--- config.mk ---
export PLATFORM = ihp-sg13g2
export DESIGN_NAME = risc_datapath
export DESIGN_NICKNAME = d
export VERILOG_FILES = /design/src/rtl/risc_datapath.sv
export SDC_FILE = /design/constraint.sdc
export NUM_CORES = 1
export LEC_CHECK = 0
export BUFFER_PORTS_ARGS = -buffer_cell sg13g2_buf_2
export CORE_ASPECT_RATIO = 1.5
export CORE_MARGIN = 17
export CORE_UTILIZATION = 61
export DETAILED_ROUTE_END_ITERATION = 8
export PLACE_DENSITY = 0.87
export SLEW_MARGIN = 0
export SYNTH_ARGS = -nofsm -noshare
export SYNTH_HDL_FRONTEND = slang
export SYNTH_SLANG_ARGS = --single-unit
--- constraint.sdc ---
create_clock -name clk -period 4.2 [get_ports clk]
set_clock_uncertainty 0.2 [all_clocks]
set_input_delay 0.42 -clock clk [delete_from_list [all_inputs] [get_ports clk]]
set_output_delay 0.42 -clock clk [all_outputs]
set_load 0.01 [all_outputs]
--- src/rtl/risc_datapath.sv ---
// Accumulator datapath for the 8-bit RISC core: PC, IR, ACC, MDR, ALU, halt latch.
// Controller strobes arrive registered-free; memory-side outputs are combinational.
module risc_datapath (
  input  logic       clk,
  input  logic       rst,
  input  logic       sel,
  input  logic       rd,
  input  logic       ld_ir,
  input  logic       halt,
  input  logic       inc_pc,
  input  logic       ld_ac,
  input  logic       ld_pc,
  input  logic       wr,
  input  logic       data_e,
  input  logic       load,
  input  logic       addr_mux,
  input  logic [7:0] mem_rdata,
  output logic [4:0] mem_addr,
  output logic [7:0] mem_wdata,
  output logic       mem_rd,
  output logic       mem_wr,
  output logic [2:0] opcode,
  output logic       is_zero,
  output logic       halted,
  output logic [4:0] pc,
  output logic [7:0] acc,
  output logic [7:0] instr_count
);

  localparam int unsigned AW = 5;
  localparam int unsigned DW = 8;

  localparam logic [2:0] OP_ADD = 3'd2;
  localparam logic [2:0] OP_AND = 3'd3;
  localparam logic [2:0] OP_XOR = 3'd4;
  localparam logic [2:0] OP_LDA = 3'd5;

  logic [DW-1:0] ir;
  logic [DW-1:0] mdr;
  logic [DW-1:0] alu_b;
  logic [DW-1:0] alu_y;
  logic          ir_we;

  assign ir_we = ld_ir & rd & ~halted;

  // Memory-side view; strobes are blocked once halted and while in reset.
  assign mem_addr  = (addr_mux || !sel) ? ir[AW-1:0] : pc;
  assign mem_wdata = data_e ? acc : '0;
  assign mem_rd    = rd & ~halted & ~rst;
  assign mem_wr    = wr & ~halted & ~rst;
  assign opcode    = ir[7:5];
  assign is_zero   = (acc == '0);

  // B operand bypasses MDR so an operand fetch can feed the ALU in the same cycle.
  always_comb begin
    alu_b = load ? mem_rdata : mdr;
    alu_y = acc;
    case (ir[7:5])
      OP_ADD:  alu_y = DW'(acc + alu_b);
      OP_AND:  alu_y = acc & alu_b;
      OP_XOR:  alu_y = acc ^ alu_b;
      OP_LDA:  alu_y = alu_b;
      default: alu_y = acc;
    endcase
  end

  always_ff @(posedge clk) begin
    if (rst) begin
      pc          <= '0;
      ir          <= '0;
      acc         <= '0;
      mdr         <= '0;
      halted      <= 1'b0;
      instr_count <= '0;
    end else begin
      if (ir_we) ir <= mem_rdata;
      if (load && rd) mdr <= mem_rdata;
      if (ld_ac && !halted) acc <= alu_y;
      if (!halted) begin
        if (ld_pc)       pc <= ir[AW-1:0];
        else if (inc_pc) pc <= AW'(pc + AW'(1));
      end
      if (halt) halted <= 1'b1;
      if (ir_we && instr_count != '1) instr_count <= DW'(instr_count + DW'(1));
    end
  end

endmodule
==> results of run 1 <==
-- cells by family after synthesis --
logic type | after synthesis
AND/OR/NAND/NOR | 186
other | 1
buffers and inverters | 42
AO/OA/AOI/OAI | 95
multiplexers | 15
XOR/XNOR | 11
flip-flops | 38
-- metrics by stage --
stage / cell area, um2 / hold WS (ns) / utilization, % / std cells / power [mW]
after floorplan: 5500 / 0.0773 / - / 425 / 0.612
after global placement: 5940 / 0.0879 / 72.3 / 484 / 0.650
after detailed placement: 5940 / 0.0932 / 72.3 / 484 / 0.653
after CTS: 6080 / 0.105 / 74.0 / 495 / 0.816
after global routing: 6080 / 0.122 / 74.0 / 495 / 0.848
final: 6080 / 0.105 / 74.0 / 495 / 0.812
-- path summary, 6_finish.rpt --
path	endpoint	cells after the start	startpoint	slack (ns)
setup / recovery	acc[6]$_SDFFE_PP0P_	9	load	2.16
hold reg to reg	mdr[7]$_SDFFE_PP0P_	2	mdr[7]$_SDFFE_PP0P_	0.10
setup reg to reg	acc[6]$_SDFFE_PP0P_	7	acc[1]$_SDFFE_PP0P_	2.38
hold / removal	mdr[7]$_SDFFE_PP0P_	2	mdr[7]$_SDFFE_PP0P_	0.10
-- layer usage --
| metal | vias to the layer above | global-route usage (%) | wire [um] |
|---|---|---|---|
| Metal2 | 1293 | 27.9 | 6060 |
| Metal1 | 1549 | - | - |
| Metal5 | - | 0 | 23 |
| Metal4 | 4 | 1.89 | 1120 |
| Metal3 | 152 | 11.7 | 3910 |
-- worst register-to-register path, stage by stage, from the launching register on --
cell and delay, ns:
sg13g2_dfrbpq_1 0.28, sg13g2_and2_1 0.14, sg13g2_a22oi_1 0.10, sg13g2_buf_1 0.17, sg13g2_a21o_1 0.14, sg13g2_a221oi_1 0.35
sg13g2_a21o_1 0.20, sg13g2_and4_1 0.13
-- synthesized netlist by cell type (all sizes together) --
cell | instances | area, um2
nand2b | 8 | 72.6
nor2 | 44 | 319
nor4 | 8 | 87.1
nand2 | 49 | 356
nand3b | 4 | 50.8
nor3 | 15 | 136
a22oi | 7 | 75.9
a221oi | 8 | 116
a21oi | 41 | 372
xor2 | 5 | 72.6
a21o | 13 | 165
mux2 | 15 | 279
nand3 | 19 | 172
tiehi | 1 | 7.26
and2 | 21 | 191
or3 | 1 | 12.7
and4 | 1 | 14.5
inv | 15 | 81.6
nand4 | 6 | 65.3
o21ai | 26 | 236
xnor2 | 6 | 87.1
or2 | 1 | 9.07
buf | 27 | 294
dfrbpq | 38 | 1860
nor2b | 6 | 54.4
and3 | 3 | 38.1
-- state kept, by name, summed over array words and instances (netlist names) --
signal and flops:
ir 8, acc 8, halted 1, instr_count 8, pc 5, mdr 8
-- layout make-up --
type                            instances  area share, %
Multi-Input combinational cell        307           49.1
Clock buffer                            9           2.15
Sequential cell                        38           30.6
Inverter                               15           1.34
Clock inverter                          2          0.179
Tie cell                               38           4.54
Timing Repair Buffer                   86           12.1
-- power breakdown --
| group | internal, mW | switching [mW] |
|---|---|---|
| Clock | 0.0799 | 0.0834 |
| Sequential | 0.508 | 0.0124 |
| Combinational | 0.0540 | 0.0735 |
-- cell usage in the layout (no fill, tap or decap), drive strengths merged, types with 15 or more instances in the layout --
master,count
mux2,15
tiehi,38
o21ai,26
a21oi,41
nor3,15
dfrbpq,38
buf,95
nand3,19
inv,17
nor2,44
nand2,49
and2,21
==> results.md, run 1 <==
Timing:
- Setup violations remaining at the end of the flow were counted as 0.
- The worst-case headroom to the max-slew limit is 84.1%.
- The final count of pins violating max slew is 0.
- The accumulated negative setup slack is 0 ns.
- The worst path uses 48.5% of the clock period.
- The number of max-fanout violations in the final report came to 0.
- Setup repair after global routing left no endpoint under its margin.
- The worst path needs 2.04 ns of the cycle, external delays included.
- At the pin with the least slew margin, the transition time is 0.399 ns.
- The post-route worst setup slack is 2.16 ns.
- The final hold violation count was 0.
- The maximum clock frequency is 491 MHz.

Yosys:
- The number of warnings printed during yosys synthesis is 1.
- The share of the synthesized area in compound gates (AO/OA/AOI/OAI) is 18.5%.
- The number of standard cells after synthesis is 388.
- The synthesized area divided by synthesized cell count is 13.5 um2.
- The largest family of logic cells by synthesized area is simple AND/OR/NAND/NOR gates.
- The register bit total from synthesis is 38.
- The synthesized area is 5230 um2.
- Of the synthesized area, sequential elements account for 35.6%.
- The area share of and/or/nand/nor cells after synthesis is 30.2%.
- The synthesized netlist devotes 3.05% of its cell area to XOR and XNOR gates.
- The portion of synthesized area spent on multiplexers is 5.35%.
- The synthesized netlist contains 31 unique library cells.

Clock network:
- TritonCTS built the clock tree.
- The longest clock path from root to sink contains 2 buffers.
- The count of hold buffers inserted by post-cts repair is 0.
- After clock tree synthesis, the setup repair step added 0 buffers.
- The clock-pin slew on the worst setup and hold paths is 0.04 ns.
- TritonCTS created 9 clock buffers.
- The number of H-tree branching levels is 3.
- The number of gates resized after CTS was 0.
- The TritonCTS sink count is 38.
- The later pin in the worst-skew pair is clocked with a latency of 0.22 ns.
- The tree is rooted in a sg13g2_buf_4.

Routing:
- In this run, the number of DRC markers left after iteration 0 of detailed routing was 245.
- The detailed-route DRC error count is 0.
- The number of detailed-routing iterations run before antenna repair is 4.
- Dividing the detail-routed via count by the number of cells gives 6.06.
- The via count is 2998.
- The average detailed-routed wire length per instance is 22.4 um.
- The post-route antenna net violation count is 0.
- For this block, the routed nets add up to 11.1 mm of wire.

Finish:
- The fraction of final layout cells with drive strength greater than 1 is 14.9%.
- The antenna cell count is 0.
- The filler cells instantiated in the layout total 382.
- The sequential cell area in the final layout is 1860 um2.
- The area growth from synthesis to layout is 16.3%.
- In the final layout, the multi-input gates occupy 2980 um2.
- The final layout contains 516 nets.

Critical path:
- The class of the most critical setup path is input port to flop.
- On the worst path, the slowest cell contributes a delay of 0.35 ns.
- Among cell families on the critical path, the largest total delay comes from compound AO/OA/AOI/OAI gates.
- The type of origin of the critical path is an input port.
- The arrival time reported for the critical path endpoint is 1.95 ns.
- The buffers plus inverters on the worst setup path is 3.
- The critical path goes through buf_2, buf_1, mux2_2, a22oi_1, buf_1, a21o_1, a221oi_1, a21o_1, and4_1.
- Data on the critical path is required at its endpoint by 4.11 ns.
- Along the worst path, the maximum fanout reaches 8.
- The type of element capturing the critical path is a flop.
- The slowest library cell on the worst path is sg13g2_a221oi_1.

Floorplan:
- The die area is 16200 um2.
- The chip width is 110 um.
- Measured along the y axis, the die boundary spans 147 um.
- The number of standard-cell rows in the floorplan is 29.
- The flow inserted 0 tap cells.
- The initial utilization of the core area, before any placement, comes to 63.7%.
- The total area inside the core boundary comes to 8210 um2.
- The total I/O pin count is 62.

GRT:
- The number of global-route vias before repair is 2781.
- The initial antenna violation count came to 0.
- The sum of overflow across all layers after global routing is 0.
- The total global routing track utilization is 9.74%.
- Entering global routing, the biggest net connects 9 pins.
- The first global-routing pass estimated 17.6 mm of wire.

Power:
- The leakage power is 166 nW.
- In this run the power density over the cells is 134 nW/um2.
- The largest vdd supply drop is 0.00242 V.

Worst hold path:
- The worst hold-check path type is flop to flop.

Placed design:
- Timing analysis after detailed placement gives a worst setup slack of 1.94 ns.
- At the end of routability-driven placement, the weighted congestion stood at 0.547.
- Detailed placement finished with a half-perimeter wire length of 9.02 mm.
- Buffers placed on the I/O ports in this run total 61.

Flow run:
- The number of max-capacitance violations reported is 0.

Status:
- The flow ran to the end, and the final reports show no timing, DRC or antenna violations.
(Power assumes the default switching activity.)
==> run 2: changes to the inputs <==
--- a/config.mk
+++ b/config.mk
@@ -8,9 +8,9 @@
 export BUFFER_PORTS_ARGS = -buffer_cell sg13g2_buf_2
 export CORE_ASPECT_RATIO = 1.5
 export CORE_MARGIN = 17
-export CORE_UTILIZATION = 61
+export CORE_UTILIZATION = 57
 export DETAILED_ROUTE_END_ITERATION = 8
-export PLACE_DENSITY = 0.87
+export PLACE_DENSITY = 0.82
 export SLEW_MARGIN = 0
 export SYNTH_ARGS = -nofsm -noshare
 export SYNTH_HDL_FRONTEND = slang
==> constraint.sdc (replaced) <==
create_clock -name clk -period 2 [get_ports clk]
set_clock_uncertainty 0.2 [all_clocks]
set_input_delay 0.2 -clock clk [delete_from_list [all_inputs] [get_ports clk]]
set_output_delay 0.2 -clock clk [all_outputs]
set_load 0.01 [all_outputs]
==> run 2 against run 1 <==
Critical path depth rose by 1; register-to-register slack got worse by 2.0 ns; worst hold slack worse by 0.015 ns; non-clock buffer count is 14 higher; flip-flop and latch count unchanged; sequential power up 110%; routed wire length increased by 9.3%; via count rose by 7.2%; die area rose by 5.1%; worst setup slack worse by 2.0 ns; first-iteration DRC count grew 44%; clock-buffer cell count is the same; critical path type unchanged; critical endpoint unchanged; largest cell class unchanged; highest routed layer unchanged.
==> results.md, run 2 (synthesized netlist as in run 1, its figures left out) <==
Critical path:
- STA classifies the critical path endpoint as a flop.
- The worst setup path is launched from an input port.
- The required time of the critical path is 1.91 ns (-2.20 ns).
- The arrival time reported for the critical path endpoint was 1.77 ns (-0.18 ns).
- The critical path is of the input port to flop type.
- The maximum fanout count along the critical path came to 6 (-2).

GRT:
- The total global routing track utilization is 10.1% (+0.38 points).
- The sum of overflow across all layers after global routing is 0 (unchanged).
- The number of global-route vias before repair is 2954 (+6.2%).
- The initial antenna violation count is 0 (unchanged).
- The maximum number of pins on one net before global-route repair is 9 (unchanged).
- The first-pass GRT wire length is 19.4 mm (+10%).

Clock network:
- The number of buffers on the longest clock path was 2 (unchanged).
- The buffer cell driving the clock tree root is sg13g2_buf_4.
- The clock-pin slew on the worst setup and hold paths came to 0.05 ns (about the same).
- TritonCTS built the clock tree.
- The number of H-tree branching levels came to 3 (unchanged).
- The TritonCTS buffer count was 9 (unchanged).
- The TritonCTS sink count is 38 (unchanged).
- The clock latency reported for the late side of the worst-skew pair is 0.23 ns (about the same).

Status:
- The flow ran to the end, and the final reports show no timing, DRC or antenna violations.

Timing:
- The worst-case headroom to the max-slew limit was 87.0% (+2.9 points).
- The number of setup violations in the final report is 0 (unchanged).
- The worst path uses 92.6% of the clock period.
- The final count of pins violating max slew is 0 (unchanged).
- Setup repair after global routing left no endpoint under its margin.
- The measured slew at the worst slew-check pin is 0.327 ns (-0.0724 ns).
- The final hold violation count is 0 (unchanged).
- The number of max-fanout violations in the final report is 0 (unchanged).
- The post-route worst setup slack is 0.147 ns (-2.01 ns).
- Timing would allow up to 540 MHz.
- The accumulated negative setup slack is 0 ns (unchanged).
- The minimum clock period after layout is 1.85 ns.

Routing:
- The via density per instance is 6.31 (+4.3%).
- The DRC marker count from the first detailed-route iteration was 354 (+44%).
- The average detailed-routed wire length per instance is 23.9 um (+6.3%).
- The post-route antenna net violation count is 0 (unchanged).
- The total routed wire length on the Metal2 layer is 6.61 mm (+9.1%).
- The detailed-route DRC error count is 0 (unchanged).
- The detailed-route wire length is 12.1 mm (+9.3%).
- The Metal3 wire length was 4.24 mm (+8.4%).
- The number of detailed-routing iterations run before antenna repair is 4 (unchanged).
- The total length of routed Metal4 wires is 1.30 mm (+16%).
- The via count is 3214 (+7.2%).

Finish:
- In the layout the commonest cells are sg13g2_buf_2 (62), sg13g2_nand2_1 (49), sg13g2_nor2_1 (44), sg13g2_a21oi_1 (41).
- The number of fillers in the final layout is 473 (+24%).
- The count of non-filler cells in the finished layout is 509 (+2.8%).
- The layout-stage area growth over the synthesis result is 20.0%.
- The antenna cell count was 0 (unchanged).
- The final layout net count is 530 (+2.7%).
- The library cell used most frequently in the layout, excluding fill and tap cells, is sg13g2_buf_2.
- The fraction of final layout cells with drive strength greater than 1 is 14.7% (-0.21 points).
- The final instance area is 6270 um2 (+3.2%).

Floorplan:
- The total I/O pin count was 62 (unchanged).
- The chip width is 112 um (+2.4%).
- The starting density of the core is 59.3% (-4.4 points).
- The number of tapcells is 0 (unchanged).
- The number of standard-cell rows in the floorplan was 30 (+3.4%).
- The area of the core region is 8820 um2 (+7.4%).
- The die area was 17000 um2 (+5.1%).
- The height of the die is 151 um (+2.7%).

Placed design:
- The placed instance area is 5960 um2 (+0.37%).
- The HPWL reported at the end of detailed placement is 9.60 mm (+6.5%).
- The pre-CTS worst setup slack was 0.107 ns (-1.83 ns).
- The count of input and output buffers is 61 (unchanged).
- The count of placed standard cells including taps is 487 (+0.62%).
- The routability-driven placement congestion ratio came to 0.534 (-2.3%).

Power:
- The power density over the cells came to 275 nW/um2 (+110%).
- The leakage power is 183 nW (+10%).
- The total power is 1.73 mW (+110%).
- The largest vdd supply drop is 0.00339 V (+40%).

Flow run:
- The number of max-capacitance violations reported is 0 (unchanged).

Worst hold path:
- The tightest min-delay check is of the input port to flop type.
[run 2: repair_timing]
| action | 4_1_cts | 5_1_grt |
|---|---|---|
| endpoints found under the hold margin | 17 | 0 |
| setup buffers | 0 | 1 |
| endpoints found under the setup margin | 0 | 4 |
| hold buffers | 10 | 0 |
| gates resized for setup | 0 | 0 |
[run 2: final timing paths]
| kind | startpoint | endpoint | slack, ns | depth (start not counted) |
|---|---|---|---|---|
| setup reg to reg | acc[1]$_SDFFE_PP0P_ | acc[6]$_SDFFE_PP0P_ | 0.36 | 8 |
| hold reg to reg | mdr[7]$_SDFFE_PP0P_ | mdr[7]$_SDFFE_PP0P_ | 0.10 | 2 |
| hold / removal | ld_pc | pc[2]$_SDFFE_PP0P_ | 0.09 | 4 |
| setup / recovery | mem_rdata[1] | acc[6]$_SDFFE_PP0P_ | 0.15 | 10 |
[run 2: per-stage QoR]
stage	hold slack, ns	util, %
after floorplan	0.0773	-
after global placement	0.0883	67.6
after detailed placement	0.0967	67.6
after CTS	0.0836	71.0
after global routing	0.118	71.1
final	0.0898	71.1
[run 2: worst max-delay path: stages]
cell and delay (ns):
sg13g2_dlygate4sd3_1 0.35, sg13g2_buf_2 0.11, sg13g2_mux2_2 0.16, sg13g2_a22oi_1 0.09, sg13g2_buf_2 0.13, sg13g2_a21o_1 0.13
sg13g2_a221oi_1 0.15, sg13g2_buf_1 0.17, sg13g2_a21o_1 0.13, sg13g2_and4_1 0.12
[run 2: layout make-up]
cell class / instances / area, um2 / area share (%)
tie: 38 / 276 / 4.40
clock inverter: 2 / 10.9 / 0.174
sequential: 38 / 1860 / 29.7
clock buffer: 9 / 131 / 2.08
inverter: 15 / 81.6 / 1.30
timing repair buffer: 100 / 929 / 14.8
multi-input combinational: 307 / 2980 / 47.6
[run 2: where the power goes]
part / total [mW] / internal, mW / switching (mW)
clock network: 0.346 / 0.168 / 0.178
logic: 0.286 / 0.125 / 0.161
registers: 1.09 / 1.07 / 0.0271
total: 1.73 / 1.36 / 0.367
[run 2: metal layers]
metal | global-route usage [%] | part of all wire, % | vias up
Metal1 | - | - | 1583
Metal5 | 0 | 0.016 | -
Metal2 | 29.4 | 54 | 1439
Metal3 | 12.1 | 35 | 190
Metal4 | 0.811 | 11 | 2
==> run 3: changes to the inputs <==
--- a/config.mk
+++ b/config.mk
@@ -8,9 +8,9 @@
 export BUFFER_PORTS_ARGS = -buffer_cell sg13g2_buf_2
 export CORE_ASPECT_RATIO = 1.5
 export CORE_MARGIN = 17
-export CORE_UTILIZATION = 57
+export CORE_UTILIZATION = 52
 export DETAILED_ROUTE_END_ITERATION = 8
-export PLACE_DENSITY = 0.82
+export PLACE_DENSITY = 0.79
 export SLEW_MARGIN = 0
 export SYNTH_ARGS = -nofsm -noshare
 export SYNTH_HDL_FRONTEND = slang
==> constraint.sdc (replaced) <==
create_clock -name clk -period 1.6 [get_ports clk]
set_clock_uncertainty 0.2 [all_clocks]
set_input_delay 0.16 -clock clk [delete_from_list [all_inputs] [get_ports clk]]
set_output_delay 0.16 -clock clk [all_outputs]
set_load 0.01 [all_outputs]
==> run 3 against run 2 <==
Die area up 7.0%; largest power group unchanged; final cell count increased by 2.8%; power rose by 25%; clock-buffer cell count stayed put; combinational power grew 26%; critical path depth is 1 lower; critical endpoint unchanged; register-to-register slack got worse by 0.25 ns.
==> results.md, run 3 (synthesized netlist as in run 1, its figures left out) <==
Finish:
- The fraction of final layout cells with drive strength greater than 1 is 15.1% (+0.37 points).
- The area growth from synthesis to layout is 22.1%.
- The number of fillers in the final layout was 499 (+5.5%).
- The antenna cell count is 0 (unchanged).
- In the layout the commonest cells are sg13g2_buf_2 (63), sg13g2_nand2_1 (49), sg13g2_nor2_1 (44), sg13g2_a21oi_1 (41), sg13g2_buf_1 (41).
- The most common cell after layout, fill and taps aside is sg13g2_buf_2.
- The final layout net count is 544 (+2.6%).

Critical path:
- The reg2reg setup slack was 0.11 ns (-0.25 ns).
- STA classifies the critical path startpoint as an input port.
- The maximum fanout count along the critical path is 6 (unchanged).
- The reg-to-reg critical path endpoint is acc[5]$_SDFFE_PP0P_.
- The required time of the critical path is 1.50 ns (-0.41 ns).
- The arrival time reported for the critical path endpoint is 1.45 ns (-0.32 ns).
- The depth of the worst register-to-register path is 6 (-2).
- In this run the critical register-to-register path is launched from ir[7]$_SDFFE_PP0P_.
- The worst setup path is captured at a flop.
- The class of the most critical setup path is input port to flop.

GRT:
- The initial antenna violation count was 0 (unchanged).
- The first-pass GRT wire length was 18.9 mm (-2.9%).
- The maximum number of pins on one net before global-route repair is 9 (unchanged).
- The total global routing track utilization is 9.20% (-0.92 points).
- The number of global-route vias before repair came to 2881 (-2.5%).
- The sum of overflow across all layers after global routing is 0 (unchanged).

Power:
- The largest vdd supply drop is 0.00364 V (+7.1%).
- The leakage power is 224 nW (+22%).
- The power density over the cells is 339 nW/um2 (+23%).

Flow run:
- The number of max-capacitance violations reported came to 0 (unchanged).

Clock network:
- The number of buffers on the longest clock path is 2 (unchanged).
- The number of H-tree branching levels came to 3 (unchanged).
- The TritonCTS buffer count is 9 (unchanged).
- The clock-pin slew on the worst setup and hold paths is 0.04 ns (about the same).
- The root buffer cell chosen for the clock tree is sg13g2_buf_4.
- The TritonCTS sink count is 38 (unchanged).
- The clock latency reported for the late side of the worst-skew pair is 0.22 ns (about the same).
- TritonCTS built the clock tree.

Worst hold path:
- The startpoint identified for the worst hold timing path is mdr[6]$_SDFFE_PP0P_.
- The end of the worst hold path is mdr[6]$_SDFFE_PP0P_.
- The worst hold path depth is 2 (-2).
- The min-delay analysis places its worst path in the category flop to flop.

Routing:
- The total routed wire length on the Metal2 layer came to 6.64 mm (+0.47%).
- The DRC marker count from the first detailed-route iteration is 263 (-26%).
- The via count was 3123 (-2.8%).
- The number of detailed-routing iterations run before antenna repair came to 4 (unchanged).
- The post-route antenna net violation count is 0 (unchanged).
- The total length of routed Metal4 wires is 1.05 mm (-19%).
- The detailed-route DRC error count is 0 (unchanged).
- The detailed-route wire length came to 11.9 mm (-2.1%).
- The via density per instance came to 5.97 (-5.4%).
- The average detailed-routed wire length per instance is 22.7 um (-4.7%).
- The Metal3 wire length came to 4.20 mm (-0.87%).

Timing:
- Setup repair after global routing left no endpoint under its margin.
- Dividing the final minimum period by the clock period gives 96.7%.
- The accumulated negative setup slack is 0 ns (unchanged).
- The measured slew at the worst slew-check pin is 0.252 ns (-0.0747 ns).
- The number of setup violations in the final report is 0 (unchanged).
- The number of max-fanout violations in the final report is 0 (unchanged).
- Derived from the worst setup path, the maximum achievable clock frequency is 647 MHz.
- The final count of pins violating max slew was 0 (unchanged).
- The routed design could run at a clock period as short as 1.55 ns.
- The worst-case headroom to the max-slew limit came to 89.9% (+3.0 points).
- The final hold violation count was 0 (unchanged).
- The worst slack on hold paths is 0.109 ns (+0.0196 ns).

Placed design:
- The HPWL reported at the end of detailed placement is 9.55 mm (-0.54%).
- The routability-driven placement congestion ratio is 0.527 (-1.3%).
- The count of input and output buffers is 61 (unchanged).

Floorplan:
- The starting density of the core is 55.0% (-4.3 points).
- The number of standard-cell rows in the floorplan is 31 (+3.3%).
- The area of the core region is 9510 um2 (+7.8%).
- The total I/O pin count is 62 (unchanged).
- The number of tapcells is 0 (unchanged).
- The chip width is 116 um (+3.3%).
- The die area is 18200 um2 (+7.0%).
- The height of the die is 157 um (+3.6%).

Status:
- The run finished with clean final reports.
-- run 3: where the power goes --
group	internal (mW)	total, mW	switching, mW
registers	1.33	1.37	0.0351
clock network	0.210	0.432	0.222
logic	0.161	0.361	0.200
total	1.71	2.16	0.457
-- run 3: worst max-delay path by stage --
stage / from / endpoint / slack [ns] / cells after the start
after floorplan: load / acc[6]$_SDFFE_PP0P_ / 0.08 / 8
after global placement: load / acc[6]$_SDFFE_PP0P_ / 0.04 / 9
after detailed placement: load / acc[7]$_SDFFE_PP0P_ / 0.01 / 8
after CTS: mem_rdata[4] / acc[6]$_SDFFE_PP0P_ / 0.04 / 8
after global routing: ir[7]$_SDFFE_PP0P_ / acc[3]$_SDFFE_PP0P_ / 0.003 / 6
final: mem_rdata[3] / acc[6]$_SDFFE_PP0P_ / 0.05 / 9
-- run 3: critical path, stage by stage --
cell and delay, ns:
sg13g2_dlygate4sd3_1 0.35, sg13g2_buf_2 0.10, sg13g2_mux2_2 0.14, sg13g2_a21o_1 0.13
sg13g2_nor2_1 0.04, sg13g2_a221oi_1 0.15, sg13g2_buf_2 0.14, sg13g2_a21o_1 0.12
sg13g2_and4_1 0.13
-- run 3: repair_timing --
item,4_1_cts,5_1_grt
hold buffers,10,0
resized for setup,0,3
endpoints found under the hold margin,18,0
setup buffers,0,2
endpoints found under the setup margin,0,3
-- run 3: through the flow --
| step | cells | power [mW] | setup slack [ns] | util [%] | cell area [um2] |
|---|---|---|---|---|---|
| 5_1_grt | 523 | 2.26 | 0.00301 | 67.1 | 6380 |
| 3_5_place_dp | 500 | 1.73 | 0.0110 | 63.7 | 6060 |
| 6_report | 523 | 2.16 | 0.0533 | 67.1 | 6380 |
| 4_1_cts | 521 | 2.18 | 0.0374 | 66.9 | 6360 |
| 2_1_floorplan | 425 | 1.61 | 0.0826 | - | 5500 |
| 3_3_place_gp | 500 | 1.72 | 0.0412 | 63.7 | 6060 |
-- run 3: per-layer routing --
| layer | GRT usage [%] | share of wire [%] | vias up |
|---|---|---|---|
| Metal5 | 0 | 0 | - |
| Metal4 | 0.697 | 8.8 | 0 |
| Metal3 | 10.9 | 35 | 151 |
| Metal2 | 28.0 | 56 | 1357 |
| Metal1 | - | - | 1615 |
-- run 3: final cells by class --
cell class                 instances  area (um2)  area share, %
clock buffer                       9         131           2.05
clock inverter                     2        10.9          0.171
sequential                        38        1860           29.2
multi-input combinational        307        2990           46.8
tie                               38         276           4.32
inverter                          15        81.6           1.28
timing repair buffer             114        1030           16.2
